**src/rtl/message_receiver.sv**
```systemverilog
// Serial frame receiver: start bit, DATA_BITS data bits LSB first, one stop bit.
// The line is synchronised, then each bit is sampled at its centre; good frames update msg.
module message_receiver #(
    parameter int BIT_CYCLES = 1024,
    parameter int DATA_BITS  = 6
) (
    input  logic                 clk,
    input  logic                 rst,
    input  logic                 serial_in,
    output logic [DATA_BITS-1:0] msg,
    output logic                 msg_valid,
    output logic                 frame_err,
    output logic                 busy
);
    typedef enum logic [1:0] {IDLE, START, DATA, STOP} state_t;

    localparam logic [9:0] HALF_LAST = 10'(BIT_CYCLES / 2 - 1);
    localparam logic [9:0] BIT_LAST  = 10'(BIT_CYCLES - 1);
    localparam logic [3:0] DATA_LAST = 4'(DATA_BITS - 1);

    state_t               state_reg, state_next;
    logic [9:0]           cnt_reg, cnt_next;
    logic [3:0]           bit_cnt_reg, bit_cnt_next;
    logic [DATA_BITS-1:0] shift_reg, shift_next;
    logic [DATA_BITS-1:0] msg_reg, msg_next;
    logic                 msg_valid_reg, msg_valid_next;
    logic                 frame_err_reg, frame_err_next;
    logic [1:0]           sync_reg;
    logic                 rx_s;

    assign rx_s = sync_reg[1];

    // Synchroniser flops reset high so an idle line never looks like a start bit
    always_ff @(posedge clk or posedge rst) begin
        if (rst) begin
            sync_reg <= 2'b11;
        end else begin
            sync_reg <= {sync_reg[0], serial_in};
        end
    end

    always_ff @(posedge clk or posedge rst) begin
        if (rst) begin
            state_reg     <= IDLE;
            cnt_reg       <= '0;
            bit_cnt_reg   <= '0;
            shift_reg     <= '0;
            msg_reg       <= '0;
            msg_valid_reg <= 1'b0;
            frame_err_reg <= 1'b0;
        end else begin
            state_reg     <= state_next;
            cnt_reg       <= cnt_next;
            bit_cnt_reg   <= bit_cnt_next;
            shift_reg     <= shift_next;
            msg_reg       <= msg_next;
            msg_valid_reg <= msg_valid_next;
            frame_err_reg <= frame_err_next;
        end
    end

    always_comb begin
        state_next     = state_reg;
        cnt_next       = cnt_reg;
        bit_cnt_next   = bit_cnt_reg;
        shift_next     = shift_reg;
        msg_next       = msg_reg;
        msg_valid_next = 1'b0;
        frame_err_next = 1'b0;
        case (state_reg)
            IDLE: begin
                if (!rx_s) begin
                    state_next = START;
                    cnt_next   = '0;
                end
            end
            START: begin
                // Mid-start-bit check rejects glitches shorter than half a bit
                if (cnt_reg == HALF_LAST) begin
                    cnt_next = '0;
                    if (!rx_s) begin
                        state_next   = DATA;
                        bit_cnt_next = '0;
                    end else begin
                        state_next = IDLE;
                    end
                end else begin
                    cnt_next = cnt_reg + 10'd1;
                end
            end
            DATA: begin
                if (cnt_reg == BIT_LAST) begin
                    shift_next   = {rx_s, shift_reg} >> 1;
                    cnt_next     = '0;
                    bit_cnt_next = bit_cnt_reg + 4'd1;
                    if (bit_cnt_reg == DATA_LAST) begin
                        state_next = STOP;
                    end
                end else begin
                    cnt_next = cnt_reg + 10'd1;
                end
            end
            STOP: begin
                if (cnt_reg == BIT_LAST) begin
                    cnt_next   = '0;
                    state_next = IDLE;
                    if (rx_s) begin
                        msg_next       = shift_reg;
                        msg_valid_next = 1'b1;
                    end else begin
                        frame_err_next = 1'b1;
                    end
                end else begin
                    cnt_next = cnt_reg + 10'd1;
                end
            end
            default: begin
                state_next = IDLE;
                cnt_next   = '0;
            end
        endcase
    end

    assign msg       = msg_reg;
    assign msg_valid = msg_valid_reg;
    assign frame_err = frame_err_reg;
    assign busy      = (state_reg != IDLE);
endmodule

```
**config.mk**
```make
export PLATFORM = ihp-sg13g2
export DESIGN_NAME = message_receiver
export DESIGN_NICKNAME = d
export VERILOG_FILES = /design/src/rtl/message_receiver.sv
export SDC_FILE = /design/constraint.sdc
export NUM_CORES = 1
export LEC_CHECK = 0
export ABC_AREA = 1
export ABC_CLOCK_PERIOD_IN_PS = 1900
export BUFFER_PORTS_ARGS = -buffer_cell sg13g2_buf_2
export CAP_MARGIN = 5
export CORE_MARGIN = 20
export CORE_UTILIZATION = 42
export CTS_CLUSTER_SIZE = 5
export DETAILED_ROUTE_END_ITERATION = 10
export GPL_ROUTABILITY_DRIVEN = 0
export PLACE_DENSITY = 0.65
export SYNTH_ARGS = -nofsm -noshare
export SYNTH_HDL_FRONTEND = slang
export SYNTH_SLANG_ARGS = --single-unit
```
**constraint.sdc**
```tcl
create_clock -name clk -period 1.9 [get_ports clk]
set_input_delay 0.095 -clock clk [delete_from_list [all_inputs] [get_ports clk]]
set_output_delay 0.095 -clock clk [all_outputs]
set_load 0.02 [all_outputs]
```
After elaboration in Yosys (flattened, before gate mapping)
Index checks and enable logic that the tools add are counted.

word-level totals
  register bits = 32
  input port bits = 3

operators by class
  add/subtract/negate cells = 2
  equal/unequal tests = 12
  multiplexer cells = 21
  reduce and logical (&&, ||, !) cells = 8

operators with widths
  operator                 number
  $mux W10                 3
  $pmux W10 S3             1
  $mux W2                  6
  $mux W4                  3
  $ne A2 B2 Y1 const B     6
  $add A10 B1 Y10 const B  1
  $eq A10 B10 Y1 const B   1
  $eq A10 B9 Y1 const B    1
  $pmux W2 S4              1
  $pmux W4 S2              1
  $mux W1                  6
  $reduce_and A5 Y1        1
  $add A4 B1 Y4 const B    1
  $eq A2 B2 Y1 const B     2
  $eq A4 B3 Y1 const B     1
  $reduce_and A4 Y1        1
  $reduce_bool A2 Y1       2
  $reduce_and A3 Y1        1
  $eq A2 B1 Y1 const B     1
  $logic_not A2 Y1         1
  $reduce_and A2 Y1        1
  $reduce_or A2 Y1         1

Longest topological paths before layout
Gate-level depths: netlist of run 1.

  depth after elaboration = 4
  depth in mapped cells = 9
  gate-level depth less buffers = 9

Worst setup path before layout of run 1
Ideal clock, no wire load.

  path kind = reg-to-reg
  start = reg cnt_reg[0]
  end = reg shift_reg[0]
  setup time = 127 ps
  arrival = 929 ps
  path slack = 844 ps
  cell stages (with the launch flop) = 8
  buffers on the path = 1
  cells stage by stage = dfrbpq_1 -> nand2_2 -> nor2b_2 -> nand3_1 -> nor2_2 -> nand4_1 -> buf_4 -> o21ai_1

between the ends
  word-level cells in the longest chain between the ends = 2

RTL lines
  item                         line  source
  from (decl)                  22    logic [9:0] cnt_reg, cnt_next;
  from (signal assigned)       53    cnt_reg <= cnt_next;
  $eq A10 B10 Y1               92    if (cnt_reg == BIT_LAST) begin
  $reduce_and A2 Y1 (no line)  --
  to (signal assigned)         55    shift_reg <= shift_next;
  to (decl)                    24    logic [DATA_BITS-1:0] shift_reg, shift_next;

Every way passes these cells.
A chain may end at the register's enable or synchronous reset.

Worst setup path after layout of run 1
Same ends and word-level chain as after synthesis.

==> impl_results.md, run 1 <==
* Share of cells above drive strength 1 at 0.142
* Most common cell after layout, fill and taps aside: nand2_1
* Max FFs per register at 10
* Kind of critical path: flip-flop to flip-flop
* Synth area leaders: dfrbpq_1, nand2_1, o21ai_1, inv_1, a21oi_1
* Initial Util at 0.449
* Req. time, crit path at 1.98 ns
* GRT busiest layer: Metal2
* Rows at 20
* Metal4 usage at 0
* Sequential area share after synthesis at 0.577
* Leakage power at around 200 nW
* Setup violators final at 0
* Tap Cells at 0
* Core ar. at between 0.006 and 0.007 mm²
* WP data arrival at 1.43 ns
* Antenna cells at 0
* Max-slew violations at 0
* Min Tclk post-route at approximately 1.3 ns
* Fin crit share at 0.709
* Initial DRC Count at 62
* Setup crit end kind: flip-flop
* Fin. Hold Viols at 0
* Slew @ Worst Pin at between 0.2 and 0.25 ns
* Worst R2R Start: cnt_reg[0]
* Leading area contributor after synthesis: dfrbpq_1
* Largest net degree at the start of global routing at 9
* Worst-Skew Late Latency at about 0.22 ns
* Slew headroom at 0.906
* Metal2 Use GR at 0.111
* Clock tree buffer depth at 2
* Total track usage at 0.0421
* Post-synthesis cell type count at 21
* CTS tree: done
* # Max-Cap Violations at 0
* First-pass GRT wire length at between 6 and 7 mm
* Synthesized area per cell at around 16 µm²
* Number of I/O port buffers at 11
* Pwr dens at 574 mW/mm²
* Setup crit start: cnt_reg[0]
* Status: finished clean
* #FFs+latches synth at 32
* Final core occ at 0.492
* Commonest cells after routing, fill and taps aside: nand2_1, dfrbpq_1, inv_1, o21ai_1, a21oi_1
* Die width at roughly 120 µm
* Vias in the first global route at between 1000 and 1500
* Yosys warns at 1
* Fillers at 357
* Final instance count without filler cells at slightly below 200
* Num CTS Buffers at 9
* Vias per cell at 5.85
* Clock Sinks at 32
* Worst vdd ir at between 0.004 and 0.005 V
* Setup TNS at 0 ns
* DIE AREA at 0.0145 mm²
* DRT Pass-1 Iters at 4
* Clock H-tree levels at 3
* Area Growth Syn to Fin at 9.61%
* Die Y at approximately 120 µm
* HPWL Detailed at 3.08 mm
* Post-placement cell count at roughly 190
* Post-CTS Repair Setup Buffers at 0
* Synthesized net count at 175
* Synth Cell Area at between 0.002 and 0.003 mm²
* Final Skew at between 0.004 and 0.005 ns
* Routed Antenna Nets at 0
* CTS root buf: buf_4
* Wirelength per Cell at approximately 20 µm
* RSZ-0062 raised after global routing: false
* Initial antenna violation count at 0
* Hold Path Class: flip-flop to flip-flop
* DRC Markers at 0
* Vias at about 1200
* Peak Freq at about 740 MHz
* Io pins at 12
* Wire length after detailed routing at 3.99 mm
* Hold_sp: sync_reg[0]
* Final nets at between 200 and 250
* Share of the synthesized area in the top cell type at 0.577
* Max-fanout violation count at 0
* Grt Metal3 use at 0.0635
* Total power at around 1.7 mW
* Worst Setup Start Kind: flip-flop
* Grt total ovfl at 0
* Clock transition at the registers of the reported paths at 0.04 ns
* Crit-path max FO at 8
* Mapped Cells at 172
==> per-stage QoR <==
stage	hold WS (ns)	setup WS (ns)	cell area, µm²
after detailed placement	0.185	0.582	2830
after floorplan	0.146	0.844	2720
final	0.192	0.553	2980
after CTS	0.193	0.560	2980
after global placement	0.185	0.655	2830
after global routing	0.194	0.425	2980
==> report_power, final <==
group | switching, mW | internal (mW)
logic | 0.200 | 0.109
clock network | 0.149 | 0.173
registers | 0.0553 | 1.02
==> worst max-delay path, cell delays in order, from the launching register on <==
cell and delay (ns):
dfrbpq_1 0.23, nand2_2 0.08, nor2b_2 0.06, nand3_1 0.21, nor2_2 0.10, nand4_1 0.23, buf_1 0.19, o21ai_1 0.11
==> area by class of cell <==
cell class,count,area [µm²],area share
clock buffers,9,131,0.0438
inverters,27,147,0.0493
multi-input cells,110,967,0.325
flip-flops and latches,32,1570,0.526
repair buffers,19,167,0.0560
==> cells by family (layout without fill, tap and decap cells) <==
kind of cell | after synthesis | count (layout) | share of synthesized area
xor gates and xnor gates | 1 | 1 | 0.00534
DFF | 32 | 32 | 0.577
AOI/OAI and AO/OA | 36 | 36 | 0.123
and+or+nand+nor | 72 | 72 | 0.221
muxes | 1 | 1 | 0.00668
buffers and inverters | 30 | 55 | 0.0674
==> worst paths after layout <==
check                                 end  slack, ns  depth (start not counted)
max in group asynchronous          msg[2]       1.16                          4
hold reg to reg               sync_reg[1]       0.19                          0
min in group asynchronous  bit_cnt_reg[0]       0.21                          2
setup reg to reg             shift_reg[0]       0.55                          7
setup / recovery             shift_reg[0]       0.55                          7
hold / removal                sync_reg[1]       0.19                          0
==> metal layers <==
layer   wire [µm]  vias to the layer above
Metal1          -                      634
Metal3       1650                       14
Metal5          0                        -
Metal4         91                        0
Metal2       2250                      505
==> what timing repair did <==
action | CTS | global route
hold buffers | 1 | 0
gates resized for setup | 0 | 0
endpoints found under the hold margin | 1 | 0
==> synth_stat cells <==
cell	number
o21ai_1	17
buf_4	2
nor3_2	1
a21o_1	1
nor3_1	4
nor2_1	9
xnor2_1	1
nor2_2	3
a21oi_1	16
nand2_2	3
nand2_1	33
nand2b_1	3
nand4_1	1
buf_1	1
a22oi_1	2
nor2b_1	2
nand3_1	12
dfrbpq_1	32
nor2b_2	1
inv_1	27
mux2_1	1
No activity file was read; power rests on OpenSTA's default activity.
==> inputs of run 2 (changes only) <==
--- a/config.mk
+++ b/config.mk
@@ -6,7 +6,7 @@
 export NUM_CORES = 1
 export LEC_CHECK = 0
 export ABC_AREA = 1
-export ABC_CLOCK_PERIOD_IN_PS = 1900
+export ABC_CLOCK_PERIOD_IN_PS = 1300
 export BUFFER_PORTS_ARGS = -buffer_cell sg13g2_buf_2
 export CAP_MARGIN = 5
 export CORE_MARGIN = 20
==> constraint.sdc (replaced) <==
create_clock -name clk -period 1.3 [get_ports clk]
set_input_delay 0.065 -clock clk [delete_from_list [all_inputs] [get_ports clk]]
set_output_delay 0.065 -clock clk [all_outputs]
set_load 0.02 [all_outputs]
==> impl_results.md, run 2 (synthesis gave the netlist of run 1 again) <==
* Max-fanout violation count at 0
* Number of I/O port buffers at 11
* Largest net degree at the start of global routing at 9
* HPWL Detailed at ~3.2 mm
* Initial Util at 0.449
* Wirelength per Cell at 20.4 µm
* CP max-delay cell: dfrbpq_1
* Die Y at about 120 µm
* Clock tree buffer depth at 2
* Req. time, crit path at around 1.4 ns
* Slew @ Worst Pin at 0.227 ns
* DRT Pass-1 Iters at 4
* Final core occ at 0.504
* Status: finished clean
* CP top delay family: simple AND/OR/NAND/NOR gates
* Crit-path max FO at 7
* Metal3 WL at 1.69 mm
* Antenna cells at 0
* Clock Sinks at 32
* Min Tclk post-route at about 1.2 ns
* Max-slew violations at 0
* Wire length after detailed routing at slightly above 4 mm
* DIE AREA at around 0.015 mm²
* WL Metal4 at roughly 130 µm
* Final nets at between 200 and 250
* Initial antenna violation count at 0
* Kind of critical path: flip-flop to flip-flop
* Io pins at 12
* Fin. Hold Viols at 0
* Tap Cells at 0
* Commonest cells after routing, fill and taps aside: nand2_1, dfrbpq_1, inv_1, o21ai_1, a21oi_1
* Clock transition at the registers of the reported paths at 0.04 ns
* CTS tree: done
* Rows at 20
* Total track usage at 0.0444
* Area Growth Syn to Fin at 12.3%
* Vias in the first global route at around 1200
* Final Skew at 0.00505 ns
* Num CTS Buffers at 9
* Clock H-tree levels at 3
* Setup TNS at 0 ns
* Setup crit end kind: flip-flop
* Final instance count without filler cells at ~200
* Core ar. at 0.00606 mm²
* Worst vdd ir at between 0.005 and 0.006 V
* RSZ-0062 raised after global routing: false
* Setup violators final at 0
* Pwr dens at 825 mW/mm²
* First-pass GRT wire length at roughly 7.0 mm
* Leakage power at approximately 200 nW
* Grt total ovfl at 0
* Crit-path max cell delay at roughly 0.22 ns
* Vias per cell at around 5.8
* CP Cell Sequence: nor2b_2, nand3_1, buf_4, buf_1, nor3_2, nor2_1, nor2_2, nand2_2, nand2_1, nand2_1
* Worst r2r path cells at 10
* Worst R2R Start: cnt_reg[2]
* Die width at roughly 120 µm
* Worst Setup Start Kind: flip-flop
* CTS root buf: buf_4
* Fin crit share at 0.916
* WP data arrival at 1.29 ns
* Hold Path Class: input pin to async pin
* Share of cells above drive strength 1 at 0.167
* Crit path top cell by count: nand2_1
* Most common cell after layout, fill and taps aside: nand2_1
* Routed Antenna Nets at 0
* Initial DRC Count at 73
* Post-placement cell count at around 190
* FF-to-FF End: state_reg[0]
* Reg2reg setup slack at between 0.1 and 0.15 ns
* Worst-Skew Late Latency at between 0.2 and 0.25 ns
* Metal2 wire length at 2.32 mm
* Slew headroom at 0.909
* # Max-Cap Violations at 0
* Max FFs per register at 10
* Worst path bufs/invs at 2
* DRC Markers at 0
* Peak Freq at 840 MHz
* Vias at between 1000 and 1500
## run 2: cell types whose count changed in the layout (fill, tap and decap cells not counted), moves of 2 or more
cell / before / now
buf_1: 7 / 12
dfrbpq_1: 32 / 30
dfrbpq_2: 0 / 2
nor3_1: 4 / 2
nor3_2: 1 / 3
## run 2: layout make-up
type | instances | area, µm²
Fill cell | 336 | 3010
Sequential cell | 32 | 1570
Multi-Input combinational cell | 110 | 985
Timing Repair Buffer | 25 | 218
Inverter | 27 | 147
Clock buffer | 9 | 131
## run 2: worst register-to-register path, delay by kind of cell, from the launching register on
| kind | cells | stage delay [ns] |
|---|---|---|
| buffers and inverters | 2 | 0.19 |
| flip-flops | 1 | 0.22 |
| AND/OR/NAND/NOR | 8 | 0.67 |
## run 2: repair_timing
action,CTS,global route
hold buffers,1,0
gates resized for setup,0,5
setup buffers,0,1
setup endpoints to repair,0,15
endpoints found under the hold margin,1,0
## run 2: metrics by stage
stage          power, mW  setup WS, ns  area, µm²  hold slack (ns)
3_3_place_gp        2.03         0.120       2870            0.176
5_1_grt             2.64        0.0170       3050            0.184
6_report            2.52         0.110       3050            0.159
4_1_cts             2.53        0.0179       3020            0.167
2_1_floorplan       1.93         0.244       2720            0.116
3_5_place_dp        2.05        0.0281       2870            0.176
## run 2: how the worst max path moves through the flow
stage | startpoint | endpoint | depth (start not counted)
floorplan | cnt_reg[0] | shift_reg[0] | 7
global placement | cnt_reg[0] | state_reg[1] | 10
detailed placement | cnt_reg[0] | state_reg[0] | 10
CTS | cnt_reg[0] | state_reg[0] | 10
global route | cnt_reg[0] | state_reg[0] | 11
finish | cnt_reg[2] | state_reg[0] | 10
## run 2: per-layer routing
layer / up-vias / track usage / share of wire
Metal3: 25 / 0.0678 / 0.41
Metal1: 646 / - / -
Metal5: - / 0 / 0
Metal2: 509 / 0.116 / 0.56
Metal4: 0 / 0 / 0.030
## run 2: power breakdown
group          internal [mW]  switching [mW]  total, mW
clock                  0.252           0.222      0.475
combinational          0.162           0.297      0.459
sequential              1.50          0.0814       1.58
==> inputs of run 3 (changes only) <==
--- a/config.mk
+++ b/config.mk
@@ -14,7 +14,7 @@
 export CTS_CLUSTER_SIZE = 5
 export DETAILED_ROUTE_END_ITERATION = 10
 export GPL_ROUTABILITY_DRIVEN = 0
-export PLACE_DENSITY = 0.65
+export PLACE_DENSITY = 0.7
 export SYNTH_ARGS = -nofsm -noshare
 export SYNTH_HDL_FRONTEND = slang
 export SYNTH_SLANG_ARGS = --single-unit
==> impl_results.md, run 3 (synthesis gave the netlist of run 1 again) <==
* Max-slew violations at 0
* Most common cell after layout, fill and taps aside: nand2_1
* Reg2reg setup slack at 0.12 ns
* Vias per cell at about 6
* Initial antenna violation count at 0
* Crit-path max FO at 7
* Status: finished clean
* Peak Freq at roughly 850 MHz
* Clock Sinks at 32
* Commonest cells after routing, fill and taps aside: nand2_1, dfrbpq_1, inv_1, o21ai_1, a21oi_1
* Clock tree buffer depth at 2
* Num CTS Buffers at 9
* Antenna cells at 0
* Setup crit end kind: flip-flop
* Worst Setup Start Kind: flip-flop
* DRC Markers at 0
* Req. time, crit path at 1.40 ns
* Initial Util at 0.449
* Die Y at 120 µm
* Initial DRC Count at 68
* DRT Pass-1 Iters at 4
* Worst vdd ir at a little over 0.005 V
* Fin crit share at 0.904
* Fin. Hold Viols at 0
* Largest net degree at the start of global routing at 9
* Die width at ~120 µm
* Leakage power at 198 nW
* HPWL Detailed at 2.99 mm
* Pwr dens at 822 mW/mm²
* Vias in the first global route at ~1100
* Setup TNS at 0 ns
* Routed Antenna Nets at 0
* Hold Path Class: input pin to async pin
* Total track usage at 0.0418
* Slew headroom at 0.910
* Io pins at 12
* Number of I/O port buffers at 11
* Min Tclk post-route at around 1.2 ns
* Max-fanout violation count at 0
* Core ar. at roughly 0.006 mm²
* Slew @ Worst Pin at around 0.23 ns
* Final nets at between 200 and 250
* Clock transition at the registers of the reported paths at 0.04 ns
* Fillers at between 300 and 400
* First-pass GRT wire length at 6.51 mm
* Setup violators final at 0
* Tap Cells at 0
* Wirelength per Cell at 19.7 µm
* CTS tree: done
* Max FFs per register at 10
* Worst-Skew Late Latency at ~0.22 ns
* Rows at 20
* # Max-Cap Violations at 0
* Share of cells above drive strength 1 at 0.158
* DIE AREA at around 0.015 mm²
* Wire length after detailed routing at ~4 mm
* Final Skew at 0.00541 ns
* Total power at 2.50 mW
* Area Growth Syn to Fin at 11.9%
* Vias at roughly 1200
* Grt total ovfl at 0
* Clock H-tree levels at 3
* Kind of critical path: flip-flop to flip-flop
* CTS root buf: buf_4
* WP data arrival at approximately 1.3 ns
run 3: changes by cell type in the layout (fill, tap and decap cells not counted):
cell	previous run	this run
dfrbpq_1	30	31
nand2_1	32	33
nor3_2	3	2
nor3_1	2	3
dfrbpq_2	2	1
buf_2	11	12
buf_1	12	11
nand2_2	4	3
run 3: metal layers:
layer   track usage  wire [µm]
Metal2        0.112       2180
Metal3       0.0615       1630
Metal4            0        131
Metal5            0         39
run 3: worst max-delay path, cell delays in order, from the launching register on:
cell      delay (ns)
dfrbpq_1        0.20
nand2_1         0.10
inv_1           0.05
nand3_1         0.13
buf_4           0.12
nor3_1          0.09
nor2_1          0.07
nor2_2          0.14
nand3_1         0.12
nand2_1         0.05
run 3: worst paths after layout:
| kind | start | to | depth (start not counted) |
|---|---|---|---|
| min in group clk | sync_reg[0] | sync_reg[1] | 0 |
| worst max register to register | cnt_reg[5] | bit_cnt_reg[1] | 9 |
| worst max-delay path | cnt_reg[5] | bit_cnt_reg[1] | 9 |
| max in group asynchronous | rst | cnt_reg[6] | 3 |
| worst min-delay path | rst | bit_cnt_reg[3] | 2 |
| worst min register to register | sync_reg[0] | sync_reg[1] | 0 |
run 3: metrics by stage:
step / area [µm²] / std cells / hold WS [ns] / util / setup slack (ns)
finish: 3040 / 203 / 0.177 / 0.502 / 0.125
global route: 3040 / 203 / 0.186 / 0.502 / -0.00927
detailed placement: 2860 / 191 / 0.176 / 0.472 / 0.0409
CTS: 3010 / 201 / 0.175 / 0.497 / 0.0218
floorplan: 2720 / 172 / 0.116 / - / 0.244
global placement: 2860 / 191 / 0.178 / 0.472 / 0.133
run 3: report_power, final:
part | total, mW | switching, mW | internal (mW)
Clock | 0.468 | 0.216 | 0.252
Combinational | 0.451 | 0.289 | 0.162
Sequential | 1.58 | 0.0814 | 1.50
Total | 2.50 | 0.586 | 1.91
run 3: cell type report:
cell class,count,area [µm²],area share
clock buffer,9,131,0.0430
multi-input combinational,110,974,0.320
inverter,27,147,0.0483
sequential,32,1570,0.516
timing repair buffer,25,220,0.0722
run 3: repair_timing:
action,4_1_cts,5_1_grt
gates resized for setup,0,2
setup endpoints to repair,0,13
hold buffers,1,0
setup buffers,0,2
endpoints found under the hold margin,1,0
